This run uses the IHP SG13G2 PDK with a modified .lib file. The gates' delay, capacitance and power values were changed, so the results differ from those of the original IHP SG13G2. The other PDK files (.lef, .gds, wire RC) are unchanged.

==> config.mk <==
export PLATFORM = ihp-sg13g2
export DESIGN_NAME = promo_select_ctrl
export DESIGN_NICKNAME = d
export VERILOG_FILES = /design/src/rtl/promo_pkg.sv /design/src/rtl/key_edge_detect.sv /design/src/rtl/promo_select_ctrl.sv
export SDC_FILE = /design/constraint.sdc
export NUM_CORES = 1
export LEC_CHECK = 0
export BUFFER_PORTS_ARGS = -buffer_cell sg13g2_buf_2
export CAP_MARGIN = 20
export CORE_AREA = 20 20 99 141
export CTS_BUF_LIST = sg13g2_buf_16
export DETAILED_ROUTE_END_ITERATION = 12
export DIE_AREA = 0 0 119 161
export LIB_FILES = /design/modified/sg13g2_stdcell_typ_1p20V_25C.lib
export SLEW_MARGIN = 20
export SYNTH_ARGS = -nofsm -noshare
export SYNTH_HDL_FRONTEND = slang
export SYNTH_SLANG_ARGS = --single-unit
==> constraint.sdc <==
create_clock -name vga_clk -period 0.8 [get_ports vga_clk]
set_input_delay 0.04 -clock vga_clk [delete_from_list [all_inputs] [get_ports vga_clk]]
set_output_delay 0.04 -clock vga_clk [all_outputs]
set_load 0.01 [all_outputs]
==> src/rtl/promo_pkg.sv <==
`default_nettype none
// +--------------------------------------------------------------+
// | promo_pkg : shared state and piece encodings, wrap helpers   |
// | rev 1.0                                                      |
// +--------------------------------------------------------------+
package promo_pkg;

  localparam logic [1:0] ST_IDLE    = 2'd0;
  localparam logic [1:0] ST_SELECT  = 2'd1;
  localparam logic [1:0] ST_COMMIT  = 2'd2;
  localparam logic [1:0] ST_RELEASE = 2'd3;

  localparam logic [2:0] PC_PAWN   = 3'd0;
  localparam logic [2:0] PC_QUEEN  = 3'd1;
  localparam logic [2:0] PC_KNIGHT = 3'd2;
  localparam logic [2:0] PC_ROOK   = 3'd3;
  localparam logic [2:0] PC_BISHOP = 3'd4;

  // Candidate cycle skips the pawn: queen..bishop only.
  function automatic logic [2:0] next_piece(input logic [2:0] p);
    return (p >= PC_BISHOP) ? PC_QUEEN : p + 3'd1;
  endfunction

  function automatic logic [2:0] prev_piece(input logic [2:0] p);
    return (p <= PC_QUEEN) ? PC_BISHOP : p - 3'd1;
  endfunction

endpackage
`default_nettype wire

==> src/rtl/key_edge_detect.sv <==
`default_nettype none
// +--------------------------------------------------------------+
// | key_edge_detect : per-key register and rising-edge output    |
// | rev 1.0                                                      |
// +--------------------------------------------------------------+
module key_edge_detect #(
  parameter int WIDTH = 3
) (
  input  logic             clk,
  input  logic             rst,
  input  logic [WIDTH-1:0] key,
  output logic [WIDTH-1:0] rise
);

  logic [WIDTH-1:0] key_q;
  logic [WIDTH-1:0] key_d;

  always_comb key_d = key;

  always_ff @(posedge clk or posedge rst) begin
    if (rst) key_q <= '0;
    else     key_q <= key_d;
  end

  assign rise = key & ~key_q;

endmodule
`default_nettype wire

==> src/rtl/promo_select_ctrl.sv <==
`default_nettype none
// +--------------------------------------------------------------+
// | promo_select_ctrl : pawn-promotion piece chooser and commit  |
// | rev 1.0                                                      |
// +--------------------------------------------------------------+
module promo_select_ctrl
  import promo_pkg::*;
#(
  parameter int BLINK_FRAMES = 15
) (
  input  logic       vga_clk,
  input  logic       Reset,
  input  logic       frame_tick,
  input  logic       promo_req,
  input  logic [5:0] promo_square,
  input  logic       key_next,
  input  logic       key_prev,
  input  logic       key_confirm,
  output logic [2:0] promotion,
  output logic       preview_on,
  output logic       busy,
  output logic       promo_done,
  output logic [2:0] promo_piece,
  output logic [5:0] promo_square_out
);

  localparam logic [7:0] c_blink_last = 8'(BLINK_FRAMES - 1);

  logic [2:0] w_rise;
  logic       w_next_rise;
  logic       w_prev_rise;
  logic       w_conf_rise;

  key_edge_detect #(.WIDTH(3)) u_keys (
    .clk  (vga_clk),
    .rst  (Reset),
    .key  ({key_confirm, key_prev, key_next}),
    .rise (w_rise)
  );

  assign w_next_rise = w_rise[0];
  assign w_prev_rise = w_rise[1];
  assign w_conf_rise = w_rise[2];

  logic [1:0] state_q,     state_d;
  logic [2:0] choice_q,    choice_d;
  logic [7:0] blink_cnt_q, blink_cnt_d;
  logic       preview_q,   preview_d;
  logic       done_q,      done_d;
  logic [2:0] piece_q,     piece_d;
  logic [5:0] square_q,    square_d;
  logic [2:0] promotion_q, promotion_d;
  logic       busy_q,      busy_d;

  always_comb begin
    state_d     = state_q;
    choice_d    = choice_q;
    blink_cnt_d = blink_cnt_q;
    preview_d   = 1'b1;
    piece_d     = piece_q;
    square_d    = square_q;

    case (state_q)
      ST_IDLE: begin
        if (promo_req) begin
          square_d    = promo_square;
          choice_d    = PC_QUEEN;
          blink_cnt_d = 8'd0;
          state_d     = ST_SELECT;
        end
      end
      ST_SELECT: begin
        preview_d = preview_q;
        if (w_conf_rise) begin
          state_d   = ST_COMMIT;
          piece_d   = choice_q;
          preview_d = 1'b1;
        end else if (w_next_rise ^ w_prev_rise) begin
          choice_d    = w_next_rise ? next_piece(choice_q) : prev_piece(choice_q);
          blink_cnt_d = 8'd0;
          preview_d   = 1'b1;
        end else if (frame_tick) begin
          if (blink_cnt_q == c_blink_last) begin
            blink_cnt_d = 8'd0;
            preview_d   = ~preview_q;
          end else begin
            blink_cnt_d = blink_cnt_q + 8'd1;
          end
        end
      end
      ST_COMMIT: state_d = ST_RELEASE;
      ST_RELEASE: begin
        // Hold off re-arming until every key is up so a held key cannot leak
        // into the next promotion.
        if (!(key_next || key_prev || key_confirm)) state_d = ST_IDLE;
      end
      default: state_d = ST_IDLE;
    endcase

    done_d      = (state_d == ST_COMMIT);
    busy_d      = (state_d != ST_IDLE);
    promotion_d = (state_d != ST_IDLE) ? choice_d : PC_PAWN;
  end

  always_ff @(posedge vga_clk or posedge Reset) begin
    if (Reset) begin
      state_q     <= ST_IDLE;
      choice_q    <= PC_QUEEN;
      blink_cnt_q <= 8'd0;
      preview_q   <= 1'b1;
      done_q      <= 1'b0;
      piece_q     <= PC_PAWN;
      square_q    <= 6'd0;
      promotion_q <= PC_PAWN;
      busy_q      <= 1'b0;
    end else begin
      state_q     <= state_d;
      choice_q    <= choice_d;
      blink_cnt_q <= blink_cnt_d;
      preview_q   <= preview_d;
      done_q      <= done_d;
      piece_q     <= piece_d;
      square_q    <= square_d;
      promotion_q <= promotion_d;
      busy_q      <= busy_d;
    end
  end

  assign promotion        = promotion_q;
  assign preview_on       = preview_q;
  assign busy             = busy_q;
  assign promo_done       = done_q;
  assign promo_piece      = piece_q;
  assign promo_square_out = square_q;

endmodule
`default_nettype wire

==> ihp-sg13g2_excerpts/config.mk <==
# From ihp-sg13g2/config.mk (excerpt)
# A value set with ?= is a default, which the design's own settings replace.
export DONT_USE_CELLS += \
sg13g2_lgcp_1 \
sg13g2_sighold \
sg13g2_slgcp_1 \
sg13g2_dfrbp_2
export MIN_ROUTING_LAYER    ?= Metal2
export MAX_ROUTING_LAYER    ?= Metal5
==> ihp-sg13g2_excerpts/tech.lef <==
# From ihp-sg13g2/lef/sg13g2_tech.lef (excerpt)
LAYER Metal1
  TYPE ROUTING ;
  DIRECTION HORIZONTAL ;
  PITCH 0.42 ;
  WIDTH 0.16 ;
END Metal1
LAYER Metal2
  TYPE ROUTING ;
  DIRECTION VERTICAL ;
  PITCH 0.48 ;
  WIDTH 0.20 ;
END Metal2
LAYER Metal3
  TYPE ROUTING ;
  DIRECTION HORIZONTAL ;
  PITCH 0.42 ;
  WIDTH 0.20 ;
END Metal3
LAYER Metal4
  TYPE ROUTING ;
  DIRECTION VERTICAL ;
  PITCH 0.48 ;
  WIDTH 0.20 ;
END Metal4
LAYER Metal5
  TYPE ROUTING ;
  DIRECTION HORIZONTAL ;
  PITCH 0.42 ;
  WIDTH 0.20 ;
END Metal5
# From ihp-sg13g2/lef/sg13g2_stdcell.lef (excerpt)
SITE CoreSite
  CLASS CORE ;
  SIZE 0.48 BY 3.78 ;
END CoreSite
==> ihp-sg13g2_excerpts/setRC.tcl <==
# From ihp-sg13g2/setRC.tcl (excerpt)
# kohm/um and pF/um, for estimates until the routed wires are extracted.
set_layer_rc -layer Metal2 -resistance 2.53519E-03 -capacitance 1.69121E-04
set_layer_rc -layer Metal3 -resistance 1.54329E-03 -capacitance 1.82832E-04
set_layer_rc -layer Metal4 -resistance 6.31424E-04 -capacitance 1.66454E-04
set_layer_rc -layer Metal5 -resistance 6.84051E-04 -capacitance 8.57431E-05
set_wire_rc -signal -resistance 2.07259E-03 -capacitance 1.73072E-04
set_wire_rc -clock -resistance 2.48603E-03 -capacitance 1.44812E-04
==> ihp-sg13g2_excerpts/modified/cells.lib <==
/* Modified .lib (not the original IHP SG13G2 values) */
/* Excerpt of the modified library that the flow read. It holds, for a selection of cell families,
   the type with the most total area after synthesis of run 1. Some cells of the worst setup path
   after layout of run 1 are included. Delay tables are given for some arcs of that path, cut to the
   rows and columns near its slews and loads. Of an arc's conditions, only those that set its delay
   on the path are kept. Further tables are examples, with their first few index points only.
   Everything else is left out. */
/* /design/modified/sg13g2_stdcell_typ_1p20V_25C.lib (modified) */
library (sg13g2_stdcell_typ_1p20V_25C) {
  delay_model : table_lookup;
  capacitive_load_unit (1,pf);
  leakage_power_unit : "1pW";
  time_unit : "1ns";
  voltage_unit : "1V";
  nom_voltage : 1.2;
  power_lut_template (POWER_7x7ds1) {
    variable_1 : input_transition_time;
    variable_2 : total_output_net_capacitance;
  }
  lu_table_template (TIMING_DELAY_7x7ds1) {
    variable_1 : input_net_transition;
    variable_2 : total_output_net_capacitance;
  }
  power_lut_template (passive_POWER_7x1ds1) {
    variable_1 : input_transition_time;
  }
  cell (sg13g2_a22oi_1) {
    area : 10.8486;
    cell_leakage_power : 226.35;
    pin (Y) {
      direction : "output";
      function : "!((A1*A2)+(B1*B2))";
      timing () {
        related_pin : "B1";
        timing_sense : negative_unate;
        timing_type : combinational;
        when : "(A1 * !A2)";
        cell_rise (TIMING_DELAY_7x7ds1) {
          index_1 ("0.0186, 0.0966, 0.174");
          index_2 ("0.001, 0.0234");
          values ( \
            "0.0450396, 0.149535", \
            "0.0691989, 0.177929", \
            "0.0856779, 0.205111" \
          );
        }
      }
    }
    pin (A1) {
      direction : "input";
      capacitance : 0.00217253;
      rise_capacitance : 0.0021564;
      fall_capacitance : 0.00218865;
    }
    pin (A2) {
      direction : "input";
      capacitance : 0.00216698;
      rise_capacitance : 0.00220294;
      fall_capacitance : 0.00213103;
    }
    pin (B1) {
      direction : "input";
      capacitance : 0.00212651;
      rise_capacitance : 0.00222253;
      fall_capacitance : 0.00203049;
    }
    pin (B2) {
      direction : "input";
      capacitance : 0.00211077;
      rise_capacitance : 0.00215515;
      fall_capacitance : 0.0020664;
    }
  }
  cell (sg13g2_and3_1) {
    area : 12.7008;
    cell_leakage_power : 349.056;
    pin (X) {
      direction : "output";
      function : "(A*B*C)";
    }
    pin (A) {
      direction : "input";
      capacitance : 0.00223143;
      rise_capacitance : 0.00222517;
      fall_capacitance : 0.00223769;
    }
    pin (B) {
      direction : "input";
      capacitance : 0.00221268;
      rise_capacitance : 0.00224975;
      fall_capacitance : 0.00217562;
    }
    pin (C) {
      direction : "input";
      capacitance : 0.00221978;
      rise_capacitance : 0.00226742;
      fall_capacitance : 0.00217215;
    }
  }
  cell (sg13g2_and4_1) {
    area : 14.5152;
    pin (X) {
      direction : "output";
      function : "(A*B*C*D)";
      timing () {
        related_pin : "C";
        timing_sense : positive_unate;
        timing_type : combinational;
        cell_rise (TIMING_DELAY_7x7ds1) {
          index_1 ("0.0186, 0.0966");
          index_2 ("0.001, 0.0234");
          values ( \
            "0.118039, 0.190436", \
            "0.142667, 0.215315" \
          );
        }
      }
    }
    pin (A) {
      direction : "input";
      capacitance : 0.0020854;
      rise_capacitance : 0.00207363;
      fall_capacitance : 0.00209716;
    }
    pin (B) {
      direction : "input";
      capacitance : 0.0021963;
      rise_capacitance : 0.00222663;
      fall_capacitance : 0.00216595;
    }
    pin (C) {
      direction : "input";
      capacitance : 0.00219225;
      rise_capacitance : 0.00223077;
      fall_capacitance : 0.00215372;
    }
    pin (D) {
      direction : "input";
      capacitance : 0.00219925;
      rise_capacitance : 0.00224609;
      fall_capacitance : 0.00215241;
    }
  }
  cell (sg13g2_buf_1) {
    area : 7.2576;
    cell_leakage_power : 237.182;
    pin (X) {
      direction : "output";
      function : "A";
      timing () {
        related_pin : "A";
        timing_sense : positive_unate;
        timing_type : combinational;
        cell_fall (TIMING_DELAY_7x7ds1) {
          index_1 ("0.0186, 0.0966, 0.174");
          index_2 ("0.001, 0.0234");
          values ( \
            "0.0353079, 0.072287", \
            "0.0572725, 0.0952311", \
            "0.0706321, 0.109521" \
          );
        }
      }
    }
    pin (A) {
      direction : "input";
      capacitance : 0.00176544;
      rise_capacitance : 0.00178833;
      fall_capacitance : 0.00174256;
    }
  }
  cell (sg13g2_dfrbpq_1) {
    area : 48.9888;
    cell_leakage_power : 796.405;
    pin (Q) {
      direction : "output";
      function : "IQ";
    }
    pin (CLK) {
      direction : "input";
      capacitance : 0.00210496;
      rise_capacitance : 0.00225671;
      fall_capacitance : 0.00192791;
      internal_power () {
        rise_power (passive_POWER_7x1ds1) {
          index_1 ("0.0186, 0.0966");
          values ( \
            "0.0130352, 0.0125794" \
          );
        }
      }
    }
    pin (D) {
      direction : "input";
      capacitance : 0.00107891;
      rise_capacitance : 0.00107124;
      fall_capacitance : 0.00108659;
    }
    pin (RESET_B) {
      direction : "input";
      capacitance : 0.00386586;
      rise_capacitance : 0.00387341;
      fall_capacitance : 0.00385957;
    }
    ff (IQ,IQN) {
      clear : "RESET_B'";
      clocked_on : "CLK";
      next_state : "D";
    }
  }
  cell (sg13g2_dfrbpq_2) {
    area : 50.8032;
    pin (Q) {
      direction : "output";
      function : "IQ";
      timing () {
        related_pin : "CLK";
        timing_sense : non_unate;
        timing_type : rising_edge;
        cell_rise (TIMING_DELAY_7x7ds1) {
          index_1 ("0.0186, 0.0966");
          index_2 ("0.001, 0.0468");
          values ( \
            "0.125609, 0.179434", \
            "0.153771, 0.207589" \
          );
        }
      }
    }
    pin (CLK) {
      direction : "input";
      capacitance : 0.00211209;
      rise_capacitance : 0.00226409;
      fall_capacitance : 0.00193474;
    }
    pin (D) {
      direction : "input";
      capacitance : 0.00108169;
      rise_capacitance : 0.00107413;
      fall_capacitance : 0.00108926;
    }
    pin (RESET_B) {
      direction : "input";
      capacitance : 0.00389935;
      rise_capacitance : 0.00390722;
      fall_capacitance : 0.00389279;
    }
    ff (IQ,IQN) {
      clear : "RESET_B'";
      clocked_on : "CLK";
      next_state : "D";
    }
  }
  cell (sg13g2_inv_1) {
    area : 5.4432;
    cell_leakage_power : 153.728;
    pin (Y) {
      direction : "output";
      function : "!(A)";
      timing () {
        related_pin : "A";
        timing_sense : negative_unate;
        timing_type : combinational;
        cell_rise (TIMING_DELAY_7x7ds1) {
          index_1 ("0.0186, 0.0966, 0.174");
          index_2 ("0.001, 0.0234");
          values ( \
            "0.0156292, 0.0645216", \
            "0.0302734, 0.096808", \
            "0.0375891, 0.122383" \
          );
        }
      }
    }
    pin (A) {
      direction : "input";
      capacitance : 0.0026954;
      rise_capacitance : 0.00274405;
      fall_capacitance : 0.00264677;
    }
  }
  cell (sg13g2_mux2_1) {
    area : 18.144;
    cell_leakage_power : 591.214;
    pin (X) {
      direction : "output";
      function : "(!S*A0)+(S*A1)";
      timing () {
        related_pin : "A0";
        timing_sense : positive_unate;
        timing_type : combinational;
        cell_rise (TIMING_DELAY_7x7ds1) {
          index_1 ("0.0186, 0.0966");
          index_2 ("0.001, 0.0234, 0.039");
          values ( \
            "0.0653205, 0.123709, 0.160411", \
            "0.0946831, 0.153347, 0.190128" \
          );
        }
      }
      internal_power () {
        related_pin : "S";
        rise_power (POWER_7x7ds1) {
          index_1 ("0.0186, 0.0966, 0.174");
          index_2 ("0.001, 0.0234");
          values ( \
            "0.00680758, 0.00709303", \
            "0.00673907, 0.00701005", \
            "0.00671567, 0.00693355" \
          );
        }
      }
    }
    pin (A0) {
      direction : "input";
      capacitance : 0.00205761;
      rise_capacitance : 0.00208903;
      fall_capacitance : 0.00202618;
    }
    pin (A1) {
      direction : "input";
      capacitance : 0.00213461;
      rise_capacitance : 0.00216591;
      fall_capacitance : 0.00210332;
    }
    pin (S) {
      direction : "input";
      capacitance : 0.00373723;
      rise_capacitance : 0.00377148;
      fall_capacitance : 0.00370298;
    }
  }
  cell (sg13g2_nand2_1) {
    area : 7.2576;
    cell_leakage_power : 220.988;
    pin (Y) {
      direction : "output";
      function : "!(A*B)";
      timing () {
        related_pin : "A";
        timing_sense : negative_unate;
        timing_type : combinational;
        cell_rise (TIMING_DELAY_7x7ds1) {
          index_1 ("0.0186, 0.0966");
          index_2 ("0.001, 0.0234");
          values ( \
            "0.0149939, 0.0573278", \
            "0.0288457, 0.0854786" \
          );
        }
      }
    }
    pin (A) {
      direction : "input";
      capacitance : 0.0024819;
      rise_capacitance : 0.00251777;
      fall_capacitance : 0.00244603;
    }
    pin (B) {
      direction : "input";
      capacitance : 0.00256118;
      rise_capacitance : 0.00266259;
      fall_capacitance : 0.00245977;
    }
  }
  cell (sg13g2_nor2_1) {
    area : 7.2576;
    cell_leakage_power : 155.067;
    pin (Y) {
      direction : "output";
      function : "!(A+B)";
    }
    pin (A) {
      direction : "input";
      capacitance : 0.00316231;
      rise_capacitance : 0.00313267;
      fall_capacitance : 0.00319195;
    }
    pin (B) {
      direction : "input";
      capacitance : 0.00303582;
      rise_capacitance : 0.00311248;
      fall_capacitance : 0.00295915;
    }
  }
  cell (sg13g2_nor2b_2) {
    area : 12.7008;
    pin (Y) {
      direction : "output";
      function : "!(A+!B_N)";
      timing () {
        related_pin : "B_N";
        timing_sense : positive_unate;
        timing_type : combinational;
        cell_rise (TIMING_DELAY_7x7ds1) {
          index_1 ("0.0186, 0.0966, 0.174");
          index_2 ("0.001, 0.0468");
          values ( \
            "0.0848419, 0.231101", \
            "0.125911, 0.272297", \
            "0.153176, 0.300419" \
          );
        }
      }
    }
    pin (A) {
      direction : "input";
      capacitance : 0.00589852;
      rise_capacitance : 0.0060611;
      fall_capacitance : 0.00573594;
    }
    pin (B_N) {
      direction : "input";
      capacitance : 0.00278769;
      rise_capacitance : 0.00283402;
      fall_capacitance : 0.00274136;
    }
  }
  cell (sg13g2_nor3_2) {
    area : 16.3296;
    pin (Y) {
      direction : "output";
      function : "!(A+B+C)";
      timing () {
        related_pin : "A";
        timing_sense : negative_unate;
        timing_type : combinational;
        cell_fall (TIMING_DELAY_7x7ds1) {
          index_1 ("0.0186, 0.0966");
          index_2 ("0.001, 0.0468");
          values ( \
            "0.0283743, 0.0875608", \
            "0.0611426, 0.138534" \
          );
        }
      }
    }
    pin (A) {
      direction : "input";
      capacitance : 0.00599008;
      rise_capacitance : 0.00592167;
      fall_capacitance : 0.00605849;
    }
    pin (B) {
      direction : "input";
      capacitance : 0.00598187;
      rise_capacitance : 0.00598016;
      fall_capacitance : 0.00598358;
    }
    pin (C) {
      direction : "input";
      capacitance : 0.00579472;
      rise_capacitance : 0.00597288;
      fall_capacitance : 0.00561656;
    }
  }
  cell (sg13g2_o21ai_1) {
    area : 9.072;
    cell_leakage_power : 176.03;
    pin (Y) {
      direction : "output";
      function : "!((A1+A2)*B1)";
      timing () {
        related_pin : "B1";
        timing_sense : negative_unate;
        timing_type : combinational;
        when : "(!A1 * A2)";
        cell_fall (TIMING_DELAY_7x7ds1) {
          index_1 ("0.0186, 0.0966");
          index_2 ("0.001, 0.0234, 0.039");
          values ( \
            "0.025342, 0.104099, 0.157439", \
            "0.0425945, 0.136871, 0.191013" \
          );
        }
      }
      internal_power () {
        related_pin : "B1";
        rise_power (POWER_7x7ds1) {
          index_1 ("0.0186, 0.0966, 0.174");
          index_2 ("0.001, 0.0234, 0.039");
          values ( \
            "0.0014327, 0.00186716, 0.00186071", \
            "0.00130295, 0.00166749, 0.00170045", \
            "0.00142839, 0.00154511, 0.00166046" \
          );
        }
      }
    }
    pin (A1) {
      direction : "input";
      capacitance : 0.0030344;
      rise_capacitance : 0.00311776;
      fall_capacitance : 0.00295103;
    }
    pin (A2) {
      direction : "input";
      capacitance : 0.00300654;
      rise_capacitance : 0.00317479;
      fall_capacitance : 0.00283829;
    }
    pin (B1) {
      direction : "input";
      capacitance : 0.00288867;
      rise_capacitance : 0.00296966;
      fall_capacitance : 0.00280768;
    }
  }
  cell (sg13g2_or2_1) {
    area : 9.072;
    cell_leakage_power : 191.875;
    pin (X) {
      direction : "output";
      function : "(A+B)";
      timing () {
        related_pin : "A";
        timing_sense : positive_unate;
        timing_type : combinational;
        cell_rise (TIMING_DELAY_7x7ds1) {
          index_1 ("0.0186, 0.0966");
          index_2 ("0.001, 0.0234");
          values ( \
            "0.049039, 0.106437", \
            "0.0813714, 0.139224" \
          );
        }
      }
    }
    pin (A) {
      direction : "input";
      capacitance : 0.00214781;
      rise_capacitance : 0.00213959;
      fall_capacitance : 0.00215603;
    }
    pin (B) {
      direction : "input";
      capacitance : 0.00199849;
      rise_capacitance : 0.0020436;
      fall_capacitance : 0.00195338;
    }
  }
  cell (sg13g2_xnor2_1) {
    area : 14.5152;
    cell_leakage_power : 518.08;
    pin (Y) {
      direction : "output";
      function : "!(A^B)";
      timing () {
        related_pin : "A";
        timing_sense : non_unate;
        timing_type : combinational;
        cell_rise (TIMING_DELAY_7x7ds1) {
          index_1 ("0.0186, 0.0966, 0.174");
          index_2 ("0.001, 0.0234, 0.039");
          values ( \
            "0.0533082, 0.182687, 0.27082", \
            "0.080299, 0.214211, 0.302701", \
            "0.0970663, 0.24144, 0.330694" \
          );
        }
      }
    }
    pin (A) {
      direction : "input";
      capacitance : 0.00545314;
      rise_capacitance : 0.00548533;
      fall_capacitance : 0.00542094;
    }
    pin (B) {
      direction : "input";
      capacitance : 0.00493566;
      rise_capacitance : 0.00495632;
      fall_capacitance : 0.004915;
    }
  }
}
# results with the modified .lib
# Cells and area after synthesis of run 1, for the excerpt's cell types
# synth_cells_by_type
cell_type,count,area_um2
dfrbpq_1,31,1518.7
mux2_1,8,145.2
o21ai_1,14,127.0
nand2_1,14,101.6
a22oi_1,7,75.9
inv_1,10,54.4
nor2_1,7,50.8
and3_1,3,38.1
xnor2_1,2,29.0
or2_1,3,27.2
buf_1,3,21.8
and4_1,1,14.5
nor2b_2,1,12.7
other types (15),45,477.2
all cells,149,2694.1

# Worst setup path after layout of run 1, arc by arc
# With extracted wires. A load is pins plus wire; the timer also models wire resistance, so a delay can differ from the table's value at that load.
# layout_launch
path_type,register to register
launch_clock_arrival_ns,0.0942
# layout_path_arcs
cell_type,arc,edges,input_wire_delay_ns,in_slew_ns,fanout,load_pF,cell_delay_ns
dfrbpq_2,CLK -> Q,rise -> rise,0.0000,0.0128,6,0.0288,0.1559
nor2b_2,B_N -> Y,rise -> rise,0.0004,0.0522,2,0.0080,0.1248
and4_1,C -> X,rise -> rise,0.0001,0.0585,2,0.0119,0.1658
nor3_2,A -> Y,rise -> fall,0.0001,0.0622,4,0.0153,0.0684
buf_1,A -> X,fall -> fall,0.0002,0.0517,1,0.0040,0.0497
a22oi_1,B1 -> Y,fall -> rise,0.0000,0.0157,1,0.0059,0.0668
o21ai_1,B1 -> Y,rise -> fall,0.0001,0.0682,1,0.0028,0.0432
# layout_capture
arrival_ns,0.7697
required_ns,0.8052
path_slack_ns,0.0355

# results with the modified .lib
==> results of run 1 <==
==> synth_stat cells (all sizes together) <==
master | n | area, µm²
dfrbpq | 31 | 1520
nand2 | 14 | 102
o21ai | 14 | 127
inv | 10 | 54.4
nand2b | 9 | 81.6
a21oi | 8 | 72.6
mux2 | 8 | 145
a22oi | 7 | 75.9
nand3 | 7 | 63.5
nor2 | 7 | 50.8
nor3 | 5 | 45.4
buf | 4 | 36.3
or2 | 4 | 38.1
and3 | 3 | 38.1
nand3b | 3 | 38.1
and2 | 2 | 18.1
nand4 | 2 | 21.8
nor2b | 2 | 21.8
nor4 | 2 | 21.8
xnor2 | 2 | 29.0
a21o | 1 | 12.7
and4 | 1 | 14.5
mux4 | 1 | 38.1
or3 | 1 | 14.5
xor2 | 1 | 14.5
==> what timing repair did <==
| item | in CTS | in global routing |
|---|---|---|
| resized for setup | 0 | 9 |
| endpoints found under the setup margin | 0 | 9 |
| endpoints found under the hold margin | 0 | 2 |
| hold buffers | 0 | 2 |
| setup buffers | 0 | 6 |
==> placed cells by master, fill, tap and decap left out <==
master          n
nand3_1         7
buf_1          23
nand2_1        14
nand4_1         2
dfrbpq_2        1
xor2_1          1
nor3_1          3
a21oi_1         8
inv_1          11
dlygate4sd3_1   2
dfrbpq_1       30
mux2_1          8
and2_1          2
nor2b_2         2
nand3b_1        3
nor2_2          2
xnor2_1         2
mux4_1          1
buf_16          9
a21o_2          1
buf_2          28
or2_2           1
a22oi_1         7
buf_4           1
and4_1          1
or3_2           1
and3_1          3
or2_1           3
nor2_1          5
nor3_2          2
nand2b_1        8
nor4_2          2
o21ai_1        14
nand2b_2        1
==> sequential cells by signal, summed over array words and instances (netlist names) <==
signal and count:
blink_cnt_q 8, busy 1, choice_q 3, preview_on 1, promo_done 1, promo_piece 3, promo_square_out 6, promotion 3
state_q 2, u_keys.key_q 3
==> layout make-up <==
| class | instances | area (µm²) |
|---|---|---|
| Clock buffer | 9 | 408 |
| Clock inverter | 1 | 5.44 |
| Fill cell | 583 | 5630 |
| Inverter | 10 | 54.4 |
| Multi-Input combinational cell | 104 | 1140 |
| Sequential cell | 31 | 1520 |
| Timing Repair Buffer | 54 | 468 |
==> power by group through the flow <==
stage	Clock [µW]	Sequential (µW)	Combinational, µW
after floorplan	0	3110	424
after global placement	0	3110	718
after detailed placement	0	3120	726
after CTS	2070	3120	730
after global routing	2140	3150	827
final	2040	3120	745
==> worst register-to-register path, stage delays in order, from the launching register on <==
cell	delay, ps
dfrbpq_2	160
nor2b_2	130
and4_1	170
nor3_2	70
buf_1	50
a22oi_1	70
o21ai_1	40
==> worst max-delay path by stage <==
stage / start / to
2_1_floorplan: u_keys.key_q[0] / promotion[0]
3_3_place_gp: blink_cnt_q[6] / preview_on
3_5_place_dp: blink_cnt_q[6] / preview_on
4_1_cts: blink_cnt_q[6] / preview_on
5_1_grt: u_keys.key_q[1] / blink_cnt_q[3]
6_report: blink_cnt_q[1] / blink_cnt_q[2]
==> per-stage QoR <==
stage | TNS, ps | worst slack, ps
floorplan | -430 | -71.7
global placement | 0 | 23.2
detailed placement | 0 | 23.2
CTS | 0 | 13.4
global route | -13.7 | -4.72
finish | 0 | 35.5
==> logic make-up (layout without fill, tap and decap cells) <==
logic type | after synthesis | in the layout | synth area share, %
simple gates | 62 | 62 | 21.1
flops | 31 | 31 | 56.4
compound gates | 30 | 30 | 10.7
buf+inv | 14 | 74 | 3.37
mux | 9 | 9 | 6.80
xor+xnor | 3 | 3 | 1.62
==> per-layer routing <==
metal   global-route usage, %  share of wire [%]  wire [µm]  vias up
Metal1                      -                  -          -      666
Metal2                   10.5                 58       2880      541
Metal3                   5.58                 39       1930       36
Metal4                 0.0744                3.3        167        3
Metal5                      0               0.22         11        -
==> summary.md, run 1 <==
| Metric | Value |
|---|---|
| Outcome | `complete, no violations` |
| Core area | `0.00922 mm²` |
| Syn-to-layout area delta | `33.5%` |
| Placed cells | `roughly 190` |
| Worst hold slack | `22.7 ps` |
| Avg WL per Cell | `23.9 µm` |
| Antenna Nets Post-Route | `0` |
| IO Count | `28` |
| Relative slew slack | `between 90% and 100%` |
| CTS tree | `done` |
| Tapcell Cnt | `0` |
| Sequential Power Share | `52.8%` |
| Post-Route WL | `4990 µm` |
| Routed via count | `roughly 1,200` |
| DR vias/cell | `5.96` |
| Worst slew pin tran | `149 ps` |
| HP Class | `in2reg` |
| Worst Reg-to-Reg Cells | `6` |
| Peak VDD IR | `5.24 mV` |
| Netlist cell types | `28` |
| Seq/Total Area, Yosys | `56.4%` |
| Slowest cell delay on critical path | `170 ps` |
| Effective utilization at floorplan | `between 20% and 30%` |
| WHS Endpoint | `u_keys.key_q[2]` |
| Largest net degree at the start of global routing | `9` |
| Syn_area_per_cell | `18.1 µm²` |
| Post-synthesis cell area | `about 0.0027 mm²` |
| Worst hold stages | `1` |
| Final Hold Viols | `0` |
| Port Buf Inserts | `27` |
| WP depth | `6` |
| Switching Power | `917 µW` |
| Skew-Pair Late Insertion Delay | `about 100 ps` |
| Power share of the combinational group | `12.6%` |
| Non-Filler Cell Area, Final | `0.00360 mm²` |
| Max Root-Sink Buffers | `2` |
| 1st-pass router iterations | `5` |
| Clock share of power | `34.6%` |
| Reg-to-reg setup timing slack | `40 ps` |
| Max Cap Viol | `0` |
| Die X | `between 100 and 150 µm` |
| Skew final | `2.89 ps` |
| GP Congestion | `0.486` |
| Total congestion overflow | `0` |
| Pint | `4990 µW` |
| Switching Fraction | `around 16%` |
| Pins over their fanout limit | `0` |
| Hold Crit Start | `key_confirm` |
| Fin nets | `about 220` |
| Max Slew Vio Count | `0` |
| Leak | `0.545 µW` |
| Clock-pin slew on the worst setup and hold paths | `roughly 10 ps` |
| Endpoints failing setup | `0` |
| Drt initial violations | `roughly 70` |
| Synth Register Bits | `31` |
| Minimum clock period | `about 760 ps` |
| CP Class | `reg2reg` |
| Syn nets | `between 150 and 200` |
| Critical Path, Cell by Cell | `nor2b_2 > and4_1 > nor3_2 > buf_1 > a22oi_1 > o21ai_1` |
| Fmax | `1310 MHz` |
| Synth Instances | `~150` |
| Root buf cell | `buf_16` |
| Antenna violations before repair | `0` |
| Num CTS Buffers | `9` |
| YS warnings | `1` |
| Crit-path slowest cell | `and4_1` |
| Reg2reg end | `blink_cnt_q[2]` |
| Gr usage total | `3.88%` |
| Total Power | `just under 6000 µW` |
| Final core occ | `39.0%` |
| Post-Layout Cell Count | `209` |
| First-pass GRT wire length | `7830 µm` |
| Reg2Reg Launch Point | `blink_cnt_q[1]` |
| Req. time, crit path | `810 ps` |
| Pwr/cell area | `approximately 1600 mW/mm²` |
| Crit path buffers/inverters | `1` |
| CTS sink cnt | `31` |
| Number of global-route vias before repair | `roughly 1,300` |
| Number of diodes | `0` |
| DRC viols | `0` |
| Arrival time of the worst setup path | `770 ps` |
| Dpl hpwl | `3800 µm` |
| Crit share post-route | `between 90 and 100%` |
| Largest fanout on the critical path | `6` |
| H-tree depth | `3` |
| Worst setup EP type | `flop` |
| Die area | `0.0192 mm²` |
| Crit path max-delay family | `simple AND/OR/NAND/NOR gates` |
| Chip Height | `161 µm` |
| Placed instance area | `slightly above 0.003 mm²` |
| Share of cells above drive strength 1 | `roughly 24%` |
| Row cnt | `31` |
| Critical Path Start Type | `flop` |
(Power assumes the default switching activity.)
==> run 2: changes to the inputs <==
--- a/config.mk
+++ b/config.mk
@@ -11,6 +11,7 @@
 export CTS_BUF_LIST = sg13g2_buf_16
 export DETAILED_ROUTE_END_ITERATION = 12
 export DIE_AREA = 0 0 119 161
+export GPL_TIMING_DRIVEN = 0
 export LIB_FILES = /design/modified/sg13g2_stdcell_typ_1p20V_25C.lib
 export SLEW_MARGIN = 20
 export SYNTH_ARGS = -nofsm -noshare
==> constraint.sdc (replaced) <==
create_clock -name vga_clk -period 0.98 [get_ports vga_clk]
set_input_delay 0.049 -clock vga_clk [delete_from_list [all_inputs] [get_ports vga_clk]]
set_output_delay 0.049 -clock vga_clk [all_outputs]
set_load 0.01 [all_outputs]
# results with the modified .lib
==> run 2 against run 1 <==
Compared with the run above: fmax shrank 9.0%; global-route usage shrank 0.18 points; final area shrank 4.0%; non-clock buffer count shrank 13; flip-flop and latch count is the same; critical path type unchanged; largest cell class unchanged; largest power group unchanged.
==> summary.md, run 2 (same netlist as run 1, synthesis figures left out) <==
| Metric | Value |
|---|---|
| Row cnt | `31` |
| Worst slew pin tran | `227 ps` |
| Max Root-Sink Buffers | `2` |
| Num CTS Buffers | `9` |
| Number of diodes | `0` |
| 1st-pass router iterations | `4` |
| Tapcell Cnt | `0` |
| Post-Layout Cell Count | `196` |
| Switching Fraction | `15.4%` |
| Syn-to-layout area delta | `28.1%` |
| Antenna violations before repair | `0` |
| Commonest non-fill, non-tap cell in the layout | `dfrbpq_1` |
| Drt initial violations | `80` |
| Dpl hpwl | `about 3600 µm` |
| CTS tree | `done` |
| Clock share of power | `34.8%` |
| First-pass GRT wire length | `7450 µm` |
| IO Count | `28` |
| Relative slew slack | `90.9%` |
| Largest fanout on the critical path | `8` |
| Max reg flops | `8` |
| Post-Route WL | `approximately 4700 µm` |
| Pint | `4070 µW` |
| Number of global-route vias before repair | `1,195` |
| Share of cells above drive strength 1 | `21.9%` |
| Antenna Nets Post-Route | `0` |
| DR vias/cell | `~6` |
| Port Buf Inserts | `27` |
| Pwr/cell area | `1390 mW/mm²` |
| Leak | `between 0.5 and 0.6 µW` |
| Crit share post-route | `85.7%` |
| Pins over their fanout limit | `0` |
| Die X | `roughly 120 µm` |
| Peak VDD IR | `5.55 mV` |
| Unrepaired setup endpoints after global routing | `false` |
| Critical Path Start Type | `flop` |
| Metal3 wire length | `roughly 2000 µm` |
| CP Class | `reg2reg` |
| Largest net degree at the start of global routing | `9` |
| Fmax | `1190 MHz` |
| H-tree depth | `3` |
| Core area | `approximately 0.009 mm²` |
| Final Hold Viols | `0` |
| Chip Height | `161 µm` |
| Total Power | `4810 µW` |
| Fin Setup TNS | `0 ps` |
| Avg WL per Cell | `24.0 µm` |
| Skew final | `4.20 ps` |
| Req. time, crit path | `980 ps` |
| Skew-Pair Late Insertion Delay | `100 ps` |
| Switching Power | `739 µW` |
| Endpoints failing setup | `0` |
| Effective utilization at floorplan | `about 30%` |
| Max Slew Vio Count | `0` |
| Routed via count | `about 1,200` |
| Placed cells | `184` |
| Die area | `0.0192 mm²` |
| Arrival time of the worst setup path | `840 ps` |
| Root buf cell | `buf_16` |
| Total congestion overflow | `0` |
| Power share of the combinational group | `13.2%` |
| Non-Filler Cell Area, Final | `0.00345 mm²` |
| Fin nets | `210` |
| Gr usage total | `3.71%` |
| Minimum clock period | `840 ps` |
| Uppermost routed layer | `Metal4` |
| Outcome | `complete, no violations` |
| HP Class | `in2reg` |
| Placed instance area | `0.00300 mm²` |
| Metal4 WL | `71 µm` |
| Most frequent cells in the layout | `31 x dfrbpq_1, 27 x buf_2, 14 x nand2_1, 14 x o21ai_1, 13 x buf_1` |
| Max Cap Viol | `0` |
| GP Congestion | `0.498` |
| Metal2 WL | `between 2000 and 3000 µm` |
| CTS Hold Bufs | `0` |
| DRC viols | `0` |
| Most flop-heavy register | `blink_cnt_q` |
| CTS sink cnt | `31` |
| Sequential Power Share | `a little over half` |
| Worst setup EP type | `flop` |
| Clock-pin slew on the worst setup and hold paths | `10 ps` |
==> run 2: cell count changes in the layout (fill, tap and decap cells not counted), sizes merged <==
| cell | previous run | this run |
|---|---|---|
| buf | 61 | 50 |
| dlygate4sd3 | 2 | 0 |
==> run 2: area by class of cell <==
class,count,area [µm²]
buffer,4,36.3
clock buffer,9,408
clock inverter,1,5.44
fill,584,5770
inverter,10,54.4
multi-input combinational,104,1110
sequential,31,1520
timing repair buffer,37,318
==> run 2: power by group through the flow <==
stage	Clock [µW]	Sequential (µW)	Combinational, µW
after CTS	1700	2500	642
after detailed placement	0	2510	635
after floorplan	0	2540	344
after global placement	0	2510	603
after global routing	1750	2520	706
final	1670	2500	634
==> run 2: worst paths after layout <==
kind | from | end | slack, ps | depth (start not counted)
setup / recovery | u_keys.key_q[1] | blink_cnt_q[2] | 140 | 6
hold / removal | key_next | u_keys.key_q[0] | 20 | 1
setup reg to reg | u_keys.key_q[1] | blink_cnt_q[2] | 140 | 6
hold reg to reg | promo_piece[0] | promo_piece[0] | 200 | 2
max in group asynchronous | Reset | choice_q[0] | 590 | 4
min in group asynchronous | Reset | promo_square_out[5] | 210 | 3
==> run 2: per-stage QoR <==
step | worst slack [ps] | hold WS, ps | utilization, %
final | 140 | 22.4 | 37.4
after global routing | 46.3 | 12.7 | 37.4
after CTS | 11.8 | 14.7 | 37.1
after detailed placement | -53.6 | 123 | 32.5
after global placement | -150 | 121 | 31.9
after floorplan | 95.2 | 73.2 | -
==> run 2: critical path, cell delays in order (launching register included) <==
cell      delay (ps)
dfrbpq_1         120
nand2b_1          80
xnor2_1          110
buf_1            110
nor3_2           150
nand2b_1          90
o21ai_1           80
==> run 2: routing by layer <==
| layer | track usage [%] | vias to the layer above |
|---|---|---|
| Metal1 | - | 646 |
| Metal2 | 9.90 | 501 |
| Metal3 | 5.28 | 13 |
| Metal4 | 0.248 | 0 |
| Metal5 | 0 | - |
==> run 2: timing repair <==
action / CTS / global route
endpoints found under the setup margin: 5 / 8
gates cloned: 0 / 0
setup buffers: 0 / 2
resized for setup: 1 / 2
pin swaps: 0 / 1
==> run 3: changes to the inputs <==
--- a/config.mk
+++ b/config.mk
@@ -7,12 +7,15 @@
 export LEC_CHECK = 0
 export BUFFER_PORTS_ARGS = -buffer_cell sg13g2_buf_2
 export CAP_MARGIN = 20
-export CORE_AREA = 20 20 99 141
+export CORE_AREA = 20 20 91 94
 export CTS_BUF_LIST = sg13g2_buf_16
+export CTS_CLUSTER_SIZE = 4
 export DETAILED_ROUTE_END_ITERATION = 12
-export DIE_AREA = 0 0 119 161
+export DIE_AREA = 0 0 111 114
 export GPL_TIMING_DRIVEN = 0
 export LIB_FILES = /design/modified/sg13g2_stdcell_typ_1p20V_25C.lib
+export PLACE_DENSITY = 0.8
+export RECOVER_POWER = 25
 export SLEW_MARGIN = 20
 export SYNTH_ARGS = -nofsm -noshare
 export SYNTH_HDL_FRONTEND = slang
# results with the modified .lib
==> run 3 against run 2 <==
Compared with the run above: core utilization grew 34 points; register-to-register slack lost 70 ps; global-route usage up 1.7 points.
==> summary.md, run 3 (same netlist as run 1, synthesis figures left out) <==
| Metric | Value |
|---|---|
| Effective utilization at floorplan | `56.1%` |
| Switching Power | `730 µW` |
| Peak VDD IR | `10.1 mV` |
| Relative slew slack | `91.4%` |
| Post-Route WL | `about 4700 µm` |
| Max Slew Vio Count | `0` |
| Sequential Power Share | `52.5%` |
| H-tree depth | `3` |
| Routed via count | `roughly 1,200` |
| Power share of the combinational group | `12.9%` |
| Switching Fraction | `15.3%` |
| CP Class | `reg2reg` |
| Pint | `4040 µW` |
| Commonest non-fill, non-tap cell in the layout | `dfrbpq_1` |
| Antenna Nets Post-Route | `0` |
| DRC viols | `0` |
| First-pass GRT wire length | `7390 µm` |
| HP Class | `in2reg` |
| Largest fanout on the critical path | `8` |
| IO Count | `28` |
| Port Buf Inserts | `27` |
| Gr usage total | `5.42%` |
| Syn-to-layout area delta | `26.7%` |
| Max Root-Sink Buffers | `2` |
| Worst setup EP type | `flop` |
| Worst slew pin tran | `214 ps` |
| Fmax | `1090 MHz` |
| Drt initial violations | `100` |
| Avg WL per Cell | `24.3 µm` |
| Most flop-heavy register | `blink_cnt_q` |
| Pwr/cell area | `between 1000 and 1500 mW/mm²` |
| Die X | `between 100 and 150 µm` |
| Dpl hpwl | `3600 µm` |
| Skew final | `around 1.5 ps` |
| Arrival time of the worst setup path | `a little over 900 ps` |
| Number of global-route vias before repair | `1,208` |
| Clock-pin slew on the worst setup and hold paths | `10 ps` |
| Unrepaired setup endpoints after global routing | `false` |
| DR vias/cell | `6.19` |
| Leak | `0.183 µW` |
| Pins over their fanout limit | `0` |
| Outcome | `complete, no violations` |
| Row cnt | `18` |
| Fin nets | `208` |
| Most frequent cells in the layout | `31 x dfrbpq_1, 24 x buf_1, 14 x nand2_1, 14 x o21ai_1, 14 x buf_2` |
| Root buf cell | `buf_16` |
| GP Congestion | `between 0.5 and 0.6` |
| Total congestion overflow | `0` |
| Num CTS Buffers | `9` |
| Post-CTS Setup Bufs | `0` |
| Total Power | `4780 µW` |
| Final core occ | `71.1%` |
| Tapcell Cnt | `0` |
| Skew-Pair Late Insertion Delay | `90 ps` |
| Critical Path Start Type | `flop` |
| CTS sink cnt | `31` |
| Req. time, crit path | `980 ps` |
| Endpoints failing setup | `0` |
| Minimum clock period | `915 ps` |
| Max Cap Viol | `0` |
| Fillers | `219` |
| Clock share of power | `34.6%` |
| Antenna violations before repair | `0` |
| Crit share post-route | `93.4%` |
| Number of diodes | `0` |
| Share of cells above drive strength 1 | `15.5%` |
| Core area | `0.00480 mm²` |
| Final Hold Viols | `0` |
| Chip Height | `114 µm` |
| Non-Filler Cell Area, Final | `0.00341 mm²` |
| 1st-pass router iterations | `4` |
| Worst hold slack | `just over 30 ps` |
| CTS Hold Bufs | `0` |
| Die area | `0.0127 mm²` |
| CTS tree | `done` |
| Largest net degree at the start of global routing | `9` |
| Max reg flops | `8` |
| Placed instance area | `around 0.003 mm²` |
## run 3: cell count changes in the layout (fill, tap and decap cells not counted)
cell / before / now
buf_2: 27 / 14
buf_1: 13 / 24
## run 3: repair_timing
| action | in CTS | in global routing |
|---|---|---|
| pin swaps | 0 | 0 |
| endpoints found under the setup margin | 2 | 5 |
| gates resized for setup | 1 | 2 |
## run 3: routing by layer
layer / vias to the layer above / routed length (µm) / track usage, %
Metal3: 22 / 1990 / 7.89
Metal1: 638 / - / -
Metal5: - / 0 / 0
Metal4: 0 / 97 / 0
Metal2: 541 / 2630 / 14.8
## run 3: power groups by stage
stage          combinational [µW]  sequential [µW]  clock (µW)
3_5_place_dp                  631             2510           0
2_1_floorplan                 344             2540           0
6_report                      616             2500        1650
4_1_cts                       646             2510        1680
5_1_grt                       679             2520        1720
3_3_place_gp                  592             2500           0
## run 3: worst paths after layout
| kind | startpoint | to | slack (ps) | depth (start not counted) |
|---|---|---|---|---|
| setup / recovery | u_keys.key_q[0] | blink_cnt_q[5] | 70 | 6 |
| hold / removal | key_prev | u_keys.key_q[1] | 30 | 1 |
| setup reg to reg | u_keys.key_q[0] | blink_cnt_q[5] | 70 | 6 |
| hold reg to reg | promo_piece[0] | promo_piece[0] | 210 | 2 |
| max in group asynchronous | Reset | choice_q[2] | 600 | 4 |
| min in group asynchronous | Reset | u_keys.key_q[2] | 210 | 3 |
## run 3: per-stage QoR
step | cells | setup TNS, ps | setup WS [ps]
after CTS | 194 | 0 | 7.93
after global routing | 194 | 0 | 11.6
after detailed placement | 184 | -119 | -48.3
final | 194 | 0 | 65.0
after global placement | 176 | -479 | -74.2
after floorplan | 149 | 0 | 95.2
## run 3: area by class of cell
type | count | area [µm²] | share of cell area [%]
Buffer | 4 | 36.3 | 1.06
Clock buffer | 9 | 408 | 12.0
Clock inverter | 1 | 5.44 | 0.159
Inverter | 10 | 54.4 | 1.59
Multi-Input combinational cell | 104 | 1110 | 32.5
Sequential cell | 31 | 1520 | 44.5
Timing Repair Buffer | 35 | 279 | 8.19
## run 3: critical path, stage by stage (launching register included)
cell and delay, ps:
dfrbpq_1 120, nor2b_2 140, xnor2_1 110, buf_1 110, nor3_2 190, nand4_1 110, o21ai_1 40
